`config.mk`:
```
export PLATFORM = asap7
export DESIGN_NAME = pop_count_seq
export DESIGN_NICKNAME = d
export VERILOG_FILES = /design/src/rtl/pop_count_seq.sv
export SDC_FILE = /design/constraint.sdc
export NUM_CORES = 1
export LEC_CHECK = 0
export ABC_CLOCK_PERIOD_IN_PS = 1420
export BUFFER_PORTS_ARGS = -buffer_cell BUFx2_ASAP7_75t_R
export CAP_MARGIN = 20
export CORE_AREA = 1 1 22.2 22.4
export CORNER = TC
export CTS_BUF_LIST = BUFx16f_ASAP7_75t_R
export DETAILED_ROUTE_END_ITERATION = 8
export DIE_AREA = 0 0 23.2 23.4
export PLACE_DENSITY_LB_ADDON = 0.05
export SETUP_SLACK_MARGIN = 10.0
export SLEW_MARGIN = 20
export SYNTH_ARGS = -nofsm -noshare
export SYNTH_HDL_FRONTEND = slang
export SYNTH_SLANG_ARGS = --single-unit
```
`constraint.sdc`:
```
# times in ps, capacitances in fF
create_clock -name i_clk -period 1420 [get_ports i_clk]
set_input_delay 284 -clock i_clk [delete_from_list [all_inputs] [get_ports i_clk]]
set_output_delay 284 -clock i_clk [all_outputs]
set_load 0.5 [all_outputs]
```
`src/rtl/pop_count_seq.sv`:
```
// pop_count_seq: sequential 128-bit population count.
// A word is reduced in seven SWAR steps. Each step adds the working register
// to a copy of itself shifted right by 2^k, under mask M_k. An external
// combinational shift stage does the shifting, requested through a one-hot command.
// Optional feature macro: POP_COUNT_ACCUM_EN adds a saturating 16-bit running
// sum of delivered counts. Without it, o_accum reads zero.
module pop_count_seq (
  input  logic         i_clk,
  input  logic         i_reset_n,
  input  logic         i_valid,
  input  logic [127:0] i_data,
  output logic         o_ready,
  output logic [6:0]   o_shift_command,
  input  logic [127:0] i_shifted_data,
  output logic [127:0] o_work,
  output logic         o_valid,
  output logic [7:0]   o_count,
  input  logic         i_ready,
  input  logic         i_accum_clr,
  output logic [15:0]  o_accum
);

  typedef enum logic [1:0] {StIdle, StRun, StDone} state_e;

  state_e         state_q, state_d;
  logic [2:0]     k_q, k_d;
  logic [127:0]   work_q, work_d;
  logic [127:0]   mask;

  // Field mask for reduction step k; fields double in width each step.
  function automatic logic [127:0] step_mask(input logic [2:0] k);
    logic [127:0] m;
    case (k)
      3'd0:    m = {64{2'b01}};
      3'd1:    m = {32{4'b0011}};
      3'd2:    m = {16{8'h0F}};
      3'd3:    m = {8{16'h00FF}};
      3'd4:    m = {4{32'h0000_FFFF}};
      3'd5:    m = {2{64'h0000_0000_FFFF_FFFF}};
      3'd6:    m = {64'h0, {64{1'b1}}};
      default: m = '0;
    endcase
    return m;
  endfunction

  assign mask = step_mask(k_q);

  // State, step counter and working register.
  always_ff @(posedge i_clk) begin
    if (!i_reset_n) begin
      state_q <= StIdle;
      k_q     <= 3'd0;
      work_q  <= '0;
    end else begin
      state_q <= state_d;
      k_q     <= k_d;
      work_q  <= work_d;
    end
  end

  // Next-state, reduction datapath and handshake outputs.
  always_comb begin
    state_d         = state_q;
    k_d             = k_q;
    work_d          = work_q;
    o_ready         = 1'b0;
    o_valid         = 1'b0;
    o_shift_command = 7'd0;
    case (state_q)
      StIdle: begin
        o_ready = 1'b1;
        if (i_valid) begin
          work_d  = i_data;
          k_d     = 3'd0;
          state_d = StRun;
        end
      end
      StRun: begin
        o_shift_command = 7'd1 << k_q;
        // Field sums never overflow their field, so a full-width add is exact.
        work_d = (work_q & mask) + (i_shifted_data & mask);
        if (k_q == 3'd6) begin
          state_d = StDone;
        end else begin
          k_d = k_q + 3'd1;
        end
      end
      StDone: begin
        o_valid = 1'b1;
        if (i_ready) begin
          state_d = StIdle;
        end
      end
      default: state_d = StIdle;
    endcase
  end

  assign o_work  = work_q;
  assign o_count = work_q[7:0];

`ifdef POP_COUNT_ACCUM_EN
  logic [15:0] accum_q, accum_d;
  logic [16:0] accum_sum;
  logic        handshake;

  assign handshake = o_valid & i_ready;
  assign accum_sum = {1'b0, accum_q} + {9'd0, o_count};

  // Running sum: clear takes effect before a coincident add.
  always_comb begin
    accum_d = accum_q;
    if (handshake) begin
      if (i_accum_clr) begin
        accum_d = {8'd0, o_count};
      end else begin
        accum_d = accum_sum[16] ? 16'hFFFF : accum_sum[15:0];
      end
    end else if (i_accum_clr) begin
      accum_d = 16'd0;
    end
  end

  // Accumulator register.
  always_ff @(posedge i_clk) begin
    if (!i_reset_n) begin
      accum_q <= 16'd0;
    end else begin
      accum_q <= accum_d;
    end
  end

  assign o_accum = accum_q;
`else
  logic unused_accum_clr;
  assign unused_accum_clr = i_accum_clr;
  assign o_accum          = 16'h0000;
`endif

endmodule

```
`asap7_excerpts/config.mk`:
```
# From asap7/config.mk (excerpt)
# A value set with ?= is a default, which the design's own settings replace.
export DONT_USE_CELLS          = *x1p*_ASAP7* *xp*_ASAP7*
export DONT_USE_CELLS          += SDF* ICG*
export IO_PLACER_H             ?= M4
export IO_PLACER_V             ?= M5
export PLACE_DENSITY ?= 0.60
export MIN_ROUTING_LAYER       ?= M2
export MIN_CLK_ROUTING_LAYER   ?= M4
export MAX_ROUTING_LAYER       ?= M7
```
`asap7_excerpts/tech.lef`:
```
# From asap7/lef/asap7_tech_1x_201209.lef (excerpt)
LAYER M2
  TYPE ROUTING ;
  DIRECTION HORIZONTAL ;
  WIDTH 0.018 ;
  PITCH 0.045 0.036 ;
END M2
LAYER M3
  TYPE ROUTING ;
  DIRECTION VERTICAL ;
  PITCH 0.036 ;
  WIDTH 0.018 ;
END M3
LAYER M4
  TYPE ROUTING ;
  DIRECTION HORIZONTAL ;
  PITCH 0.048 ;
  WIDTH 0.024 ;
END M4
LAYER M5
  TYPE ROUTING ;
  DIRECTION VERTICAL ;
  PITCH 0.048 ;
  WIDTH 0.024 ;
END M5
LAYER M6
  TYPE ROUTING ;
  DIRECTION HORIZONTAL ;
  PITCH 0.064 ;
  WIDTH 0.032 ;
END M6
LAYER M7
  TYPE ROUTING ;
  DIRECTION VERTICAL ;
  PITCH 0.064 ;
  WIDTH 0.032 ;
  TYPE ROUTING ;
  DIRECTION VERTICAL ;
END M7
# From asap7/lef/asap7sc7p5t_28_R_1x_220121a.lef (excerpt)
SITE asap7sc7p5t
  CLASS CORE ;
  SIZE 0.054 BY 0.270 ;
END asap7sc7p5t
```
`asap7_excerpts/setRC.tcl`:
```
# From asap7/setRC.tcl (excerpt)
# kohm/um and fF/um, for estimates until the routed wires are extracted.
set_layer_rc -layer M2 -resistance 4.62311E-02 -capacitance 1.84542E-01
set_layer_rc -layer M3 -resistance 3.63251E-02 -capacitance 1.53955E-01
set_layer_rc -layer M4 -resistance 2.03083E-02 -capacitance 1.89434E-01
set_layer_rc -layer M5 -resistance 1.93005E-02 -capacitance 1.71593E-01
set_layer_rc -layer M6 -resistance 1.18619E-02 -capacitance 1.76146E-01
set_layer_rc -layer M7 -resistance 1.25311E-02 -capacitance 1.47030E-01
set_wire_rc -signal -resistance 3.23151E-02 -capacitance 1.73323E-01
set_wire_rc -clock -resistance 5.13971E-02 -capacitance 1.44549E-01
```
`asap7_excerpts/cells.lib`:
```
/* An excerpt, not the whole library; the values are those that the flow read. It holds, for a
   selection of cell families, the type with the most total area after synthesis of run 1. Some
   cells of the worst setup path after synthesis of run 1 are included. Delay tables are given for
   some arcs of that path, cut to the rows and columns near its slews and loads. Units and nominal
   conditions, the same in each file, are given once. Everything else is left out. */
/* asap7/lib/NLDM/asap7sc7p5t_AO_RVT_TT_nldm_211120.lib.gz */
library (asap7sc7p5t_AO_RVT_TT_nldm_211120) {
  delay_model : table_lookup;
  capacitive_load_unit (1,ff);
  leakage_power_unit : "1pW";
  time_unit : "1ps";
  voltage_unit : "1V";
  nom_temperature : 25;
  nom_voltage : 0.7;
  operating_conditions (PVT_0P7V_25C) {
    process : 1;
    temperature : 25;
    voltage : 0.7;
  }
  lu_table_template (delay_template_7x7_x1) {
    variable_1 : input_net_transition;
    variable_2 : total_output_net_capacitance;
  }
  cell (AO21x1_ASAP7_75t_R) {
    area : 0.08748;
    leakage_power () {
      value : 121.333;
    }
    pin (Y) {
      direction : output;
      function : "(A1 * A2) + (B)";
    }
    pin (A1) {
      direction : input;
      capacitance : 0.556025;
    }
    pin (A2) {
      direction : input;
      capacitance : 0.57002;
    }
    pin (B) {
      direction : input;
      capacitance : 0.570737;
    }
  }
  cell (AOI211x1_ASAP7_75t_R) {
    area : 0.17496;
    pin (Y) {
      direction : output;
      function : "(!A1 * !B * !C) + (!A2 * !B * !C)";
      timing () {
        related_pin : "A2";
        timing_sense : negative_unate;
        timing_type : combinational;
        cell_rise (delay_template_7x7_x1) {
          index_1 ("20, 40, 80");
          index_2 ("0.72, 1.44, 2.88");
          values ( \
            "16.4811, 20.8567, 29.3555", \
            "19.1619, 24.1677, 33.2664", \
            "22.8174, 28.764, 39.1324" \
          );
        }
      }
    }
    pin (A1) {
      direction : input;
      capacitance : 0.821352;
    }
    pin (A2) {
      direction : input;
      capacitance : 0.905058;
    }
    pin (B) {
      direction : input;
      capacitance : 0.880672;
    }
    pin (C) {
      direction : input;
      capacitance : 0.96419;
    }
  }
}
/* asap7/lib/NLDM/asap7sc7p5t_OA_RVT_TT_nldm_211120.lib.gz */
library (asap7sc7p5t_OA_RVT_TT_nldm_211120) {
  lu_table_template (delay_template_7x7_x1) {
    variable_1 : input_net_transition;
    variable_2 : total_output_net_capacitance;
  }
  cell (OA21x2_ASAP7_75t_R) {
    area : 0.10206;
    leakage_power () {
      value : 177.822;
    }
    pin (Y) {
      direction : output;
      function : "(A1 * B) + (A2 * B)";
    }
    pin (A1) {
      direction : input;
      capacitance : 0.554684;
    }
    pin (A2) {
      direction : input;
      capacitance : 0.584891;
    }
    pin (B) {
      direction : input;
      capacitance : 0.572654;
    }
  }
  cell (OAI21x1_ASAP7_75t_R) {
    area : 0.11664;
    pin (Y) {
      direction : output;
      function : "(!A1 * !A2) + (!B)";
      timing () {
        related_pin : "A1";
        timing_sense : negative_unate;
        timing_type : combinational;
        cell_fall (delay_template_7x7_x1) {
          index_1 ("20, 40");
          index_2 ("1.44, 2.88, 5.76");
          values ( \
            "12.9974, 17.48, 25.8351", \
            "16.0822, 21.3603, 30.4874" \
          );
        }
      }
    }
    pin (A1) {
      direction : input;
      capacitance : 1.1124;
    }
    pin (A2) {
      direction : input;
      capacitance : 0.952497;
    }
    pin (B) {
      direction : input;
      capacitance : 1.25069;
    }
  }
}
/* asap7/lib/NLDM/asap7sc7p5t_SEQ_RVT_TT_nldm_220123.lib */
library (asap7sc7p5t_SEQ_RVT_TT_nldm_220123) {
  cell (DFFHQNx1_ASAP7_75t_R) {
    area : 0.2916;
    leakage_power () {
      value : 229.737;
    }
    pin (QN) {
      direction : output;
      function : "IQN";
    }
    pin (CLK) {
      direction : input;
      capacitance : 0.474736;
    }
    pin (D) {
      direction : input;
      capacitance : 0.558822;
    }
    ff (IQN,IQNN) {
      clocked_on : "CLK";
      next_state : "!D";
    }
  }
}
/* asap7/lib/NLDM/asap7sc7p5t_SIMPLE_RVT_TT_nldm_211120.lib.gz */
library (asap7sc7p5t_SIMPLE_RVT_TT_nldm_211120) {
  lu_table_template (delay_template_7x7_x1) {
    variable_1 : input_net_transition;
    variable_2 : total_output_net_capacitance;
  }
  cell (AND2x2_ASAP7_75t_R) {
    area : 0.08748;
    leakage_power () {
      value : 149.786;
    }
    pin (Y) {
      direction : output;
      function : "(A * B)";
    }
    pin (A) {
      direction : input;
      capacitance : 0.483326;
    }
    pin (B) {
      direction : input;
      capacitance : 0.526322;
    }
  }
  cell (AND4x1_ASAP7_75t_R) {
    area : 0.10206;
    pin (Y) {
      direction : output;
      function : "(A * B * C * D)";
      timing () {
        related_pin : "B";
        timing_sense : positive_unate;
        timing_type : combinational;
        cell_rise (delay_template_7x7_x1) {
          index_1 ("20, 40");
          index_2 ("0.72, 1.44, 2.88");
          values ( \
            "31.2459, 35.3909, 42.3627", \
            "35.6354, 39.8292, 46.6872" \
          );
        }
      }
    }
    pin (A) {
      direction : input;
      capacitance : 0.59462;
    }
    pin (B) {
      direction : input;
      capacitance : 0.552521;
    }
    pin (C) {
      direction : input;
      capacitance : 0.549304;
    }
    pin (D) {
      direction : input;
      capacitance : 0.567779;
    }
  }
  cell (OR5x1_ASAP7_75t_R) {
    area : 0.11664;
    pin (Y) {
      direction : output;
      function : "(A) + (B) + (C) + (D) + (E)";
      timing () {
        related_pin : "E";
        timing_sense : positive_unate;
        timing_type : combinational;
        cell_fall (delay_template_7x7_x1) {
          index_1 ("10, 20");
          index_2 ("0.72, 1.44, 2.88");
          values ( \
            "46.5301, 51.051, 58.3369", \
            "48.4148, 52.9409, 60.2208" \
          );
        }
      }
    }
    pin (A) {
      direction : input;
      capacitance : 0.516661;
    }
    pin (B) {
      direction : input;
      capacitance : 0.469667;
    }
    pin (C) {
      direction : input;
      capacitance : 0.468006;
    }
    pin (D) {
      direction : input;
      capacitance : 0.468636;
    }
    pin (E) {
      direction : input;
      capacitance : 0.505944;
    }
  }
  cell (XNOR2x2_ASAP7_75t_R) {
    area : 0.16038;
    leakage_power () {
      value : 236.537;
    }
    pin (Y) {
      direction : output;
      function : "(A * B) + (!A * !B)";
    }
    pin (A) {
      direction : input;
      capacitance : 0.972655;
    }
    pin (B) {
      direction : input;
      capacitance : 0.940348;
    }
  }
}
```
After elaboration in Yosys (flattened, before gate mapping)
Index checks and enable logic that the tools add are counted.
- flip-flop bits (word level): 133
- latch bits: 0
- bits in writable memories: 0
- memory bits (read-only): 0
- logic and storage cells: 39
- memories kept: 0
- $add $sub $neg: 2
- multiply operators: 0
- divide/modulo/power cells: 0
- order comparisons: 0
- equal/unequal tests: 12
- shift-type cells: 1
- multiplexer cells: 13
- bitwise gates (word level): 2
- reduce and logical (&&, ||, !) cells: 6
- operator list (operator ; count):
    case mux 127 bit (7 select lines) ; 1
    AND 128 bit ; 2
    case mux 128 bit (2 select lines) ; 1
    adder 128 bit ; 1
    2-to-1 mux 128 bit ; 1
    equality test 3 bit, second input constant ; 3
    inequality test 2 bit, second input constant ; 4
    2-to-1 mux 7 bit ; 1
    << shifter 1 x 3 -> 7 bit, first input constant ; 1
    equality test 3 x 2 -> 1 bit, second input constant ; 2
    2-to-1 mux 2 bit ; 3
    2-to-1 mux 3 bit ; 2
    case mux 2 bit (3 select lines) ; 1
    case mux 3 bit (2 select lines) ; 1
    AND reduction 3 bit ; 2
    adder 3 x 1 -> 3 bit, second input constant ; 1
    equality test 3 x 1 -> 1 bit, second input constant ; 1
    logical NOT 3 bit ; 1
    equality test 2 x 1 -> 1 bit, second input constant ; 1
    equality test 2 bit, second input constant ; 1
    logical NOT 2 bit ; 1
    2-to-1 mux 1 bit ; 2
    AND reduction 2 bit ; 1
    nonzero test 2 bit ; 1

Longest topological paths before layout
Gate-level depths: netlist of run 1.
- word-level depth: 5
- gate-level depth with buffers: 16
- gate-level depth less buffers: 13

Worst setup path before layout of run 1
No wires, ideal clock.
- kind: input to register
- from: input port i_shifted_data[65]
- to: register work_q[89], in the netlist o_work[89]
- setup time: 20.4 ps
- arrival: 637.4 ps
- data required time: 1399.6 ps
- path slack: 762.2 ps
- stages: 12
- buffers on the path: 0
- cells stage by stage: XOR2x2 > OR5x1 > AOI211x1 > AND4x1 > OAI21x1 > OR4x1 > OA21x2 > OA21x2 > OR3x1 > NAND3x1 > AO21x1 > AO32x1
- cells in the longest elaborated chain, start to end: 3
- RTL lines (item ; RTL line ; text):
    start, declared ; 14 ; input logic [127:0] i_shifted_data,
    AND 128 bit ; 81 ; work_d = (work_q & mask) + (i_shifted_data & mask);
    adder 128 bit ; 81 ;
    case mux 128 bit (2 select lines) ; 69 ; case (state_q)
    end signal, assigned ; 57 ; work_q <= work_d;
    end, declared ; 27 ; logic [127:0] work_q, work_d;
No other way between the ends.
A chain may end at the register's enable or synchronous reset.

Worst setup path in the final report of run 1
- from: register k_q[0]
- to: output port o_shift_command[5]
- cells in the longest elaborated chain, start to end: 2
- RTL lines (item ; RTL line ; text):
    start, declared ; 26 ; logic [2:0] k_q, k_d;
    start signal, assigned ; 56 ; k_q <= k_d;
    << shifter 1 x 3 -> 7 bit ; 79 ; o_shift_command = 7'd1 << k_q;
    2-to-1 mux 7 bit ; 69 ;
    end, declared ; 13 ; output logic [6:0] o_shift_command,
No other way between the ends.

The excerpt's cells in the synthesized netlist of run 1
- instances and area (library cell ; count ; area (sq um)):
    DFFHQNx1 ; 133 ; 38.783
    XNOR2x2 ; 142 ; 22.774
    OA21x2 ; 223 ; 22.759
    AND2x2 ; 227 ; 19.858
    AO21x1 ; 217 ; 18.983
    AND4x1 ; 35 ; 3.572
    OAI21x1 ; 29 ; 3.383
    AOI211x1 ; 8 ; 1.400
    OR5x1 ; 2 ; 0.233
    other types (37) ; 1163 ; 112.908
    all cells ; 2179 ; 244.652

Slew, load and delay along the worst setup path after synthesis of run 1
No wires, ideal clock.
- kind: input to register
- arrival at the input port: 284.0 ps
- arcs (library cell ; arc ; transitions ; input slew (ps) ; output load (fF) ; cell delay (ps)):
    XOR2x2 ; B -> Y ; rise -> fall ; 0.0 ; 1.06 ; 24.6
    OR5x1 ; E -> Y ; fall -> fall ; 11.0 ; 1.43 ; 51.2
    AOI211x1 ; A2 -> Y ; fall -> rise ; 21.6 ; 2.18 ; 25.5
    AND4x1 ; B -> Y ; rise -> rise ; 37.6 ; 2.20 ; 42.9
    OAI21x1 ; A1 -> Y ; rise -> fall ; 27.7 ; 1.64 ; 14.9
    OR4x1 ; D -> Y ; fall -> fall ; 21.3 ; 1.09 ; 41.9
    OA21x2 ; A1 -> Y ; fall -> fall ; 16.9 ; 2.34 ; 29.0
    OA21x2 ; A1 -> Y ; fall -> fall ; 14.4 ; 1.94 ; 27.4
    OR3x1 ; C -> Y ; fall -> fall ; 13.0 ; 1.72 ; 34.5
    NAND3x1 ; C -> Y ; fall -> rise ; 18.6 ; 0.57 ; 18.6
    AO21x1 ; A2 -> Y ; rise -> rise ; 19.2 ; 0.44 ; 19.7
    AO32x1 ; B1 -> Y ; rise -> rise ; 8.9 ; 0.56 ; 23.2
- arrival: 637.4 ps
- data required time: 1399.6 ps
- path slack: 762.2 ps

==> impl_metrics.yaml, run 1 <==
sta:
  setup_tns_ps: 0
  worst_pin_slew_ps: 235
  finalCritPeriodShare_pct: 52.4
  finalHoldViolCount: 0
  rsz0062_at_grt: "no"
  setup_violations: 0
  skew_ps: 6.80
  period_minus_slack_ps: 744
  slew_headroom_pct: 26.5
  clock.fmax_mhz: 1340
  maxSlewViolCount: 0
  hold_slack_ps: 60.7
run_status:
  status: "complete, no violations"
worst_setup_path:
  crit_fanout: 48
  critPathLaunch: "k_q[0]"
  rr_worst_depth: 13
  r2r_slack_ps: 698
  r2r-start: "k_q[0]"
  critPathCaptureType: "output port"
  path_class: "flip-flop to output port"
  r2r-end: "o_work[63]"
  required_ps: 1136
  crit_end: "o_shift_command[5]"
  worstSetupStartpointType: "flip-flop"
  crit_arrival_ps: 460
cts:
  clk_pin_slew_ps: 12
  cts_buffer_depth: 2
  cts_hold_buffers: 0
  ctsResizeCount: 0
  cts_sinks: 133
  postCtsSetupBuffers: 0
  cts_buffers: 17
  htree_levels: 4
  cts_tree: "done"
  clockRootBuffer: "BUFx16f"
  worstSkewPairLatency_ps: 65
die:
  ios: 422
  fp.dieW_microns: 23.2
  dieArea_sq_um: 543
  coreArea_sq_um: 446
  fp-row-count: 78
  dieHeight_microns: 23.4
  start_util_pct: 54.9
drt:
  drt_iter0_drc: 420
  wirelength_microns: 8490
  route.detailed.wl_per_inst_microns: 3.18
  routed_via_density: 8.72
  vias: 23248
  firstDrtPassIters: 4
  ant_nets: 0
  drc_errors: 0
cells_and_area:
  fin_nets: 2761
  utilization_pct: 62.2
  diodes: 0
  drive_gt1_share_pct: 54.8
  syn2layout_area_growth_pct: 13.4
  mostFrequentLayoutCells: "BUFx2 (402), AND2x2 (227), OA21x2 (223)"
  layout_commonest_cell: "BUFx2"
  fin_area_sq_um: 277
  fill_cells: 2639
synth:
  avgSynthCellArea_sq_um: 0.112
  synth_warnings: 1
  async_flop_share_pct: 0
  ys_seq_area_share_pct: 15.9
  ys_ff_latch: 133
  ys_types: 46
  syn_area_sq_um: 245
  syn_inst: 2179
  ys.flop_type: "DFFHQNx1"
  synthTopCellsByArea: "DFFHQNx1 (16%), XNOR2x2 (9.3%), OA21x2 (9.3%)"
  yosysTopAreaCell: "DFFHQNx1"
  yosysTopAreaCellShare_pct: 15.9
placement:
  io_buffers: 403
  dpl_cell_area_sq_um: 271
  hpwlAfterDp_microns: 6420
  routabilityCongestion: 0.653
power_and_ir_drop:
  p_leak_nw: 265
  p_per_area_nw_per_um2: 1710
  total_power_mw: 0.475
  ir_drop_v: 0.00103
hold_path:
  hold_depth: 1
  hold_path.class: "flip-flop to flip-flop"
global_route:
  grt_max_degree: 108
  grt_pass1_wl_microns: 12000
  grt_overflow_total: 0
  grt_usage_pct: 18.1
  first_global_vias: 20546
job:
  maxCapViolCount: 0
## cells by family (layout without fill, tap and decap cells)
family | Yosys count | count (layout) | share of synthesized area, %
DFF | 133 | 133 | 15.9
AOI/OAI and AO/OA | 761 | 761 | 33.9
adders and majority gates | 38 | 38 | 2.10
xor gates and xnor gates | 236 | 236 | 15.5
buffers and inverters | 328 | 645 | 7.62
other | 1 | 16 | 0.0179
and+or+nand+nor | 682 | 682 | 25.0
## worst min-delay path by stage
stage,startpoint,end,slack (ps)
2_1_floorplan,o_work[112],o_work[112],56
3_3_place_gp,o_work[83],o_work[83],58
3_5_place_dp,o_work[83],o_work[83],59
4_1_cts,o_work[83],o_work[83],60
5_1_grt,o_work[83],o_work[83],62
6_report,o_work[112],o_work[112],61
## power by group
group          switching [mW]  internal (mW)  leakage [nW]
clock network          0.0590         0.0900          10.3
logic                  0.0892          0.103           224
registers             0.00865          0.125          30.3
total                   0.157          0.318           265
## area by class of cell
cell class / instances / area, sq um / share of cell area, %
multi-input cells: 1717 / 187 / 67.5
flip-flops and latches: 133 / 38.8 / 14.0
repair buffers: 416 / 30.7 / 11.1
inverters: 197 / 8.65 / 3.12
clock buffers: 18 / 5.77 / 2.08
well taps: 156 / 4.55 / 1.64
clock inverters: 14 / 1.02 / 0.368
tie cells: 16 / 0.700 / 0.252
## through the flow
step                      cells  worst slack (ps)
after floorplan            2194               762
after global placement     2635               711
after detailed placement   2635               711
after CTS                  2667               683
after global routing       2667               667
final                      2667               676
## state kept, by name (all words and copies together), names as in the netlist
signal,flops
o_work,128
state_q,2
k_q,3
## synth_stat cells, types with 2 or more instances
| master | n |
|---|---|
| FAx1 | 2 |
| BUFx6f | 2 |
| XNOR2x1 | 2 |
| OR5x1 | 2 |
| INVx1 | 197 |
| AND3x1 | 128 |
| AOI221x1 | 4 |
| OA33x2 | 2 |
| OA31x2 | 2 |
| NOR3x1 | 2 |
| AOI211x1 | 8 |
| NAND2x1 | 120 |
| AND2x2 | 227 |
| NOR2x1 | 43 |
| AOI21x1 | 29 |
| MAJx2 | 36 |
| AO22x1 | 7 |
| OA21x2 | 223 |
| XNOR2x2 | 142 |
| OAI21x1 | 29 |
| XOR2x2 | 92 |
| BUFx2 | 120 |
| AOI22x1 | 5 |
| AO211x2 | 4 |
| OR3x1 | 60 |
| OR4x1 | 13 |
| OA211x2 | 136 |
| OA22x2 | 17 |
| NAND3x1 | 5 |
| AO21x1 | 217 |
| AO32x1 | 30 |
| OAI22x1 | 21 |
| AND4x1 | 35 |
| BUFx3 | 7 |
| AO221x1 | 25 |
| OR2x2 | 39 |
| AND5x1 | 5 |
| DFFHQNx1 | 133 |
## worst max-delay path, cell delays in order, from the launching register on
cell and delay [ps]:
DFFHQNx2 100, BUFx3 80, NOR2x1 81, AND2x2 59, AND2x2 31, BUFx2 19
## metal layers
layer	up-vias	share of wire, %	track usage [%]	wire length, microns
M1	8270	-	-	-
M7	-	0	0	0
M2	12560	33	39.1	2820
M3	2043	47	36.2	4000
M5	8	4.7	5.73	403
M6	0	0.071	0	6
M4	367	15	7.62	1260
Note: power is estimated with default switching activity, not from simulation.
==> inputs of run 2 (changes only) <==
--- a/config.mk
+++ b/config.mk
@@ -5,7 +5,7 @@
 export SDC_FILE = /design/constraint.sdc
 export NUM_CORES = 1
 export LEC_CHECK = 0
-export ABC_CLOCK_PERIOD_IN_PS = 1420
+export ABC_CLOCK_PERIOD_IN_PS = 730
 export BUFFER_PORTS_ARGS = -buffer_cell BUFx2_ASAP7_75t_R
 export CAP_MARGIN = 20
 export CORE_AREA = 1 1 22.2 22.4
==> constraint.sdc (replaced) <==
# times in ps, capacitances in fF
create_clock -name i_clk -period 730 [get_ports i_clk]
set_input_delay 146 -clock i_clk [delete_from_list [all_inputs] [get_ports i_clk]]
set_output_delay 146 -clock i_clk [all_outputs]
set_load 0.5 [all_outputs]
==> run 2 against run 1 <==
Net effect:
- combinational power increased by 94%
- worst hold slack got worse by 0.17 ps
- cell count increased by 0.41%
- worst setup slack got worse by 590 ps
- core utilization increased by 0.29 points
- global-route usage about the same
- clock skew decreased by 0.24 ps
- largest power group unchanged
==> impl_metrics.yaml, run 2 (synthesis results as in run 1) <==
drt:
  wirelength_microns: 8460
  drt_iter0_drc: 518
  route.detailed.wl_per_inst_microns: 3.16
  routed_via_density: 8.65
  ant_nets: 0
  firstDrtPassIters: 4
  vias: 23172
  drc_errors: 0
  wl_m2_microns: 2810
  wl_m4_microns: 1210
  wl_m3_microns: 4030
cts:
  postCtsSetupBuffers: 0
  cts_buffers: 17
  clockRootBuffer: "BUFx16f"
  cts_tree: "done"
  cts_sinks: 133
  htree_levels: 4
  clk_pin_slew_ps: 12
  cts_hold_buffers: 0
  ctsResizeCount: 0
  cts_buffer_depth: 2
  worstSkewPairLatency_ps: 66
cells_and_area:
  fill_cells: 2624
  mostFrequentLayoutCells: "BUFx2 (402), AND2x2 (227), OA21x2 (223)"
  fin_nets: 2772
  layout_commonest_cell: "BUFx2"
  final_cells: 2678
  diodes: 0
  syn2layout_area_growth_pct: 13.9
  largest_reg_flops: 128
  drive_gt1_share_pct: 54.9
  fin_area_sq_um: 279
power_and_ir_drop:
  seqPwrFrac_pct: 28.0
  p_per_area_nw_per_um2: 3330
  clkPwrFrac_pct: 31.6
  p_int_mw: 0.626
  power.switching_mw: 0.302
  comb_power_share_pct: 40.4
  ir_drop_v: 0.00212
  p_leak_nw: 267
  p_sw_share_pct: 32.5
sta:
  rsz0062_at_grt: "no"
  hold_slack_ps: 60.5
  skew_ps: 6.56
  maxSlewViolCount: 0
  finalCritPeriodShare_pct: 88.0
  period_minus_slack_ps: 643
  setup_tns_ps: 0
  worst_pin_slew_ps: 232
  clock.fmax_mhz: 1560
  finalHoldViolCount: 0
  slew_headroom_pct: 27.6
  setup_violations: 0
die:
  fp-row-count: 78
  start_util_pct: 54.9
  coreArea_sq_um: 446
  fp.dieW_microns: 23.2
  dieArea_sq_um: 543
  dieHeight_microns: 23.4
  ios: 422
global_route:
  grt_usage_pct: 18.2
  grt_overflow_total: 0
  grt_max_degree: 83
  grt_pass1_wl_microns: 12100
  first_global_vias: 20524
worst_setup_path:
  crit_arrival_ps: 691
  critPathCaptureType: "flip-flop"
  required_ps: 778
  r2r_slack_ps: 87
  crit_buf_inv: 1
  crit_fanout: 24
  max_stage_delay_ps: 117
  path_delay_family: "compound AO/OA/AOI/OAI gates"
  path_cells: "INVx1, FAx1, AND2x2, AND2x2, AND2x2, AO221x1, OA211x2, AO21x1, AND3x1, AO21x1, AO21x1, XOR2x2, OA21x2"
  path_class: "flip-flop to flip-flop"
  worstSetupStartpointType: "flip-flop"
  cpMaxStageDelayCell: "DFFHQNx2"
placement:
  hpwlAfterDp_microns: 6580
  io_buffers: 403
  dpl_cell_area_sq_um: 272
  placed_cells: 2646
  routabilityCongestion: 0.678
hold_path:
  hold_path.class: "flip-flop to flip-flop"
job:
  maxCapViolCount: 0
run_status:
  status: "complete, no violations"
-- run 2: stage by stage --
step	setup WS, ps	util, %	power (mW)
after floorplan	163	-	0.548
after global placement	97.6	61.0	0.634
after detailed placement	89.6	61.0	0.635
after CTS	92.4	62.5	0.925
after global routing	65.8	62.5	0.951
final	87.2	62.5	0.929
-- run 2: worst reg2reg max path, stage delays in order, from the launching register on --
cell and delay (ps):
DFFHQNx2 117, INVx1 46, FAx1 114, AND2x2 55, AND2x2 28, AND2x2 25, AO221x1 36, OA211x2 35
AO21x1 27, AND3x1 24, AO21x1 33, AO21x1 32, XOR2x2 36, OA21x2 20
-- run 2: layout make-up --
type                    instances  area, sq um  area share [%]
clock inverters                13        0.787           0.283
flip-flops and latches        133         38.8            13.9
tie cells                      16        0.700           0.251
repair buffers                427         31.9            11.4
multi-input cells            1717          187            67.2
clock buffers                  19         6.09            2.19
well taps                     156         4.55            1.63
inverters                     197         8.65            3.10
-- run 2: worst paths after layout --
path / from / end / cells past startpoint
worst min register to register: o_work[58] / o_work[58] / 1
worst min-delay path: o_work[58] / o_work[58] / 1
worst max register to register: k_q[1] / o_work[63] / 13
worst max-delay path: k_q[1] / o_work[63] / 13
-- run 2: power groups by stage --
stage	Clock, mW	Combinational (mW)	Sequential (mW)
finish	0.293	0.375	0.260
floorplan	0	0.285	0.263
detailed placement	0	0.370	0.265
global placement	0	0.369	0.265
CTS	0.293	0.371	0.260
global route	0.302	0.387	0.261
-- run 2: metal layers --
layer / vias to the layer above / share of wire [%] / GRT usage, %
M7: - / 0 / 0
M2: 12505 / 33 / 38.9
M1: 8292 / - / -
M5: 2 / 4.9 / 5.95
M6: 0 / 0.012 / 0
M4: 342 / 14 / 7.31
M3: 2031 / 48 / 36.6
==> inputs of run 3 (changes only) <==
--- a/config.mk
+++ b/config.mk
@@ -7,12 +7,11 @@
 export LEC_CHECK = 0
 export ABC_CLOCK_PERIOD_IN_PS = 730
 export BUFFER_PORTS_ARGS = -buffer_cell BUFx2_ASAP7_75t_R
-export CAP_MARGIN = 20
-export CORE_AREA = 1 1 22.2 22.4
+export CORE_AREA = 1 1 22.1 22.3
 export CORNER = TC
 export CTS_BUF_LIST = BUFx16f_ASAP7_75t_R
 export DETAILED_ROUTE_END_ITERATION = 8
-export DIE_AREA = 0 0 23.2 23.4
+export DIE_AREA = 0 0 23.1 23.3
 export PLACE_DENSITY_LB_ADDON = 0.05
 export SETUP_SLACK_MARGIN = 10.0
 export SLEW_MARGIN = 20
==> run 3 against run 2 <==
Net effect:
- total power up 1.8%
- via count rose by 0.54%
- global-route usage is 0.11 points higher
- design area barely moved
- critical path type unchanged
==> impl_metrics.yaml, run 3 (synthesis results as in run 1) <==
worst_setup_path:
  crit_arrival_ps: 656
  crit_fanout: 31
  worstSetupStartpointType: "flip-flop"
  max_stage_delay_ps: 85
  cpMaxStageDelayCell: "DFFHQNx2"
  required_ps: 785
  cpMostUsedCell: "AO21x1"
  critPathCaptureType: "flip-flop"
  path_cells: "BUFx3, NOR2x1, AND2x2, OA211x2, AO21x1, AO21x1, AO21x1, AND2x2, OR4x1, AO21x1, OR4x1, AO32x1, AND2x2"
  path_class: "flip-flop to flip-flop"
placement:
  io_buffers: 403
  dp_slack_ps: 143
  routabilityCongestion: 0.660
  placed_cells: 2642
  hpwlAfterDp_microns: 6420
cells_and_area:
  drive_gt1_share_pct: 54.8
  diodes: 0
  fill_cells: 2575
  syn2layout_area_growth_pct: 13.8
  fin_nets: 2768
  multi_input_area_sq_um: 187
  utilization_pct: 62.8
  mostFrequentLayoutCells: "BUFx2 (402), AND2x2 (227), OA21x2 (223)"
  layout_commonest_cell: "BUFx2"
  final_cells: 2672
  largest_reg_flops: 128
  regArea_sq_um: 38.8
drt:
  route.detailed.wl_per_inst_microns: 3.15
  vias: 23298
  ant_nets: 0
  wirelength_microns: 8410
  drt_iter0_drc: 552
  routed_via_density: 8.72
  wl_m3_microns: 3960
  wl_m2_microns: 2750
  wl_m4_microns: 1290
  drc_errors: 0
  firstDrtPassIters: 4
die:
  ios: 422
  fp.dieW_microns: 23.1
  dieHeight_microns: 23.3
  start_util_pct: 55.2
  fp-row-count: 78
  dieArea_sq_um: 538
  coreArea_sq_um: 444
sta:
  skew_ps: 6.56
  finalHoldViolCount: 0
  fin_ws_ps: 129
  finalCritPeriodShare_pct: 82.3
  slew_headroom_pct: 15.7
  setup_tns_ps: 0
  worst_pin_slew_ps: 270
  maxSlewViolCount: 0
  clock.fmax_mhz: 1660
  rsz0062_at_grt: "no"
  period_minus_slack_ps: 601
  setup_violations: 0
power_and_ir_drop:
  p_leak_nw: 267
  ir_drop_v: 0.00172
  p_per_area_nw_per_um2: 3400
cts:
  clk_pin_slew_ps: 13
  ctsResizeCount: 0
  clockRootBuffer: "BUFx16f"
  cts_buffers: 17
  worstSkewPairLatency_ps: 64
  cts_buffer_depth: 2
  cts_hold_buffers: 0
  postCtsSetupBuffers: 0
  cts_tree: "done"
  htree_levels: 4
  cts_sinks: 133
run_status:
  status: "complete, no violations"
global_route:
  first_global_vias: 20779
  grt_overflow_total: 0
  grt_max_degree: 108
  grt_usage_pct: 18.3
  grt_pass1_wl_microns: 12000
job:
  maxCapViolCount: 0
hold_path:
  hold_path.class: "flip-flop to flip-flop"
## run 3: power breakdown
| part | total (mW) | leakage (nW) | switching [mW] | internal, mW |
|---|---|---|---|---|
| registers | 0.260 | 30.3 | 0.0167 | 0.243 |
| clock network | 0.310 | 11.2 | 0.111 | 0.199 |
| logic | 0.375 | 225 | 0.174 | 0.201 |
| total | 0.946 | 267 | 0.302 | 0.643 |
## run 3: through the flow
step / hold slack, ps / area [sq um] / power [mW]
3_3_place_gp: 57.7 / 271 / 0.632
6_report: 58.5 / 278 / 0.946
4_1_cts: 58.7 / 278 / 0.941
3_5_place_dp: 58.6 / 271 / 0.634
5_1_grt: 60.2 / 278 / 0.967
2_1_floorplan: 56.0 / 245 / 0.548
## run 3: routing by layer
metal | part of all wire (%) | global-route usage [%] | vias up
M7 | 0.012 | 0.0422 | -
M6 | 0.17 | 0.230 | 2
M5 | 4.6 | 5.15 | 8
M4 | 15 | 8.09 | 376
M3 | 47 | 36.9 | 2093
M2 | 33 | 38.7 | 12535
M1 | - | - | 8284
## run 3: critical path, delay by kind of cell (launching register included)
family | cells | cell delay (ps)
AND/OR/NAND/NOR | 6 | 246
AO/OA/AOI/OAI | 6 | 186
flip-flops | 1 | 85
buffers and inverters | 1 | 64
## run 3: worst paths after layout
path	endpoint	cells after the start	startpoint	slack, ps
setup reg to reg	o_work[62]	13	k_q[2]	129
hold / removal	o_work[44]	1	o_work[44]	58
hold reg to reg	o_work[44]	1	o_work[44]	58
setup / recovery	o_work[62]	13	k_q[2]	129
## run 3: final cells by class
type,count,area share [%]
flip-flops and latches,133,13.9
well taps,156,1.63
multi-input cells,1717,67.2
repair buffers,423,11.2
clock buffers,21,2.42
tie cells,16,0.251
inverters,197,3.11
clock inverters,9,0.189
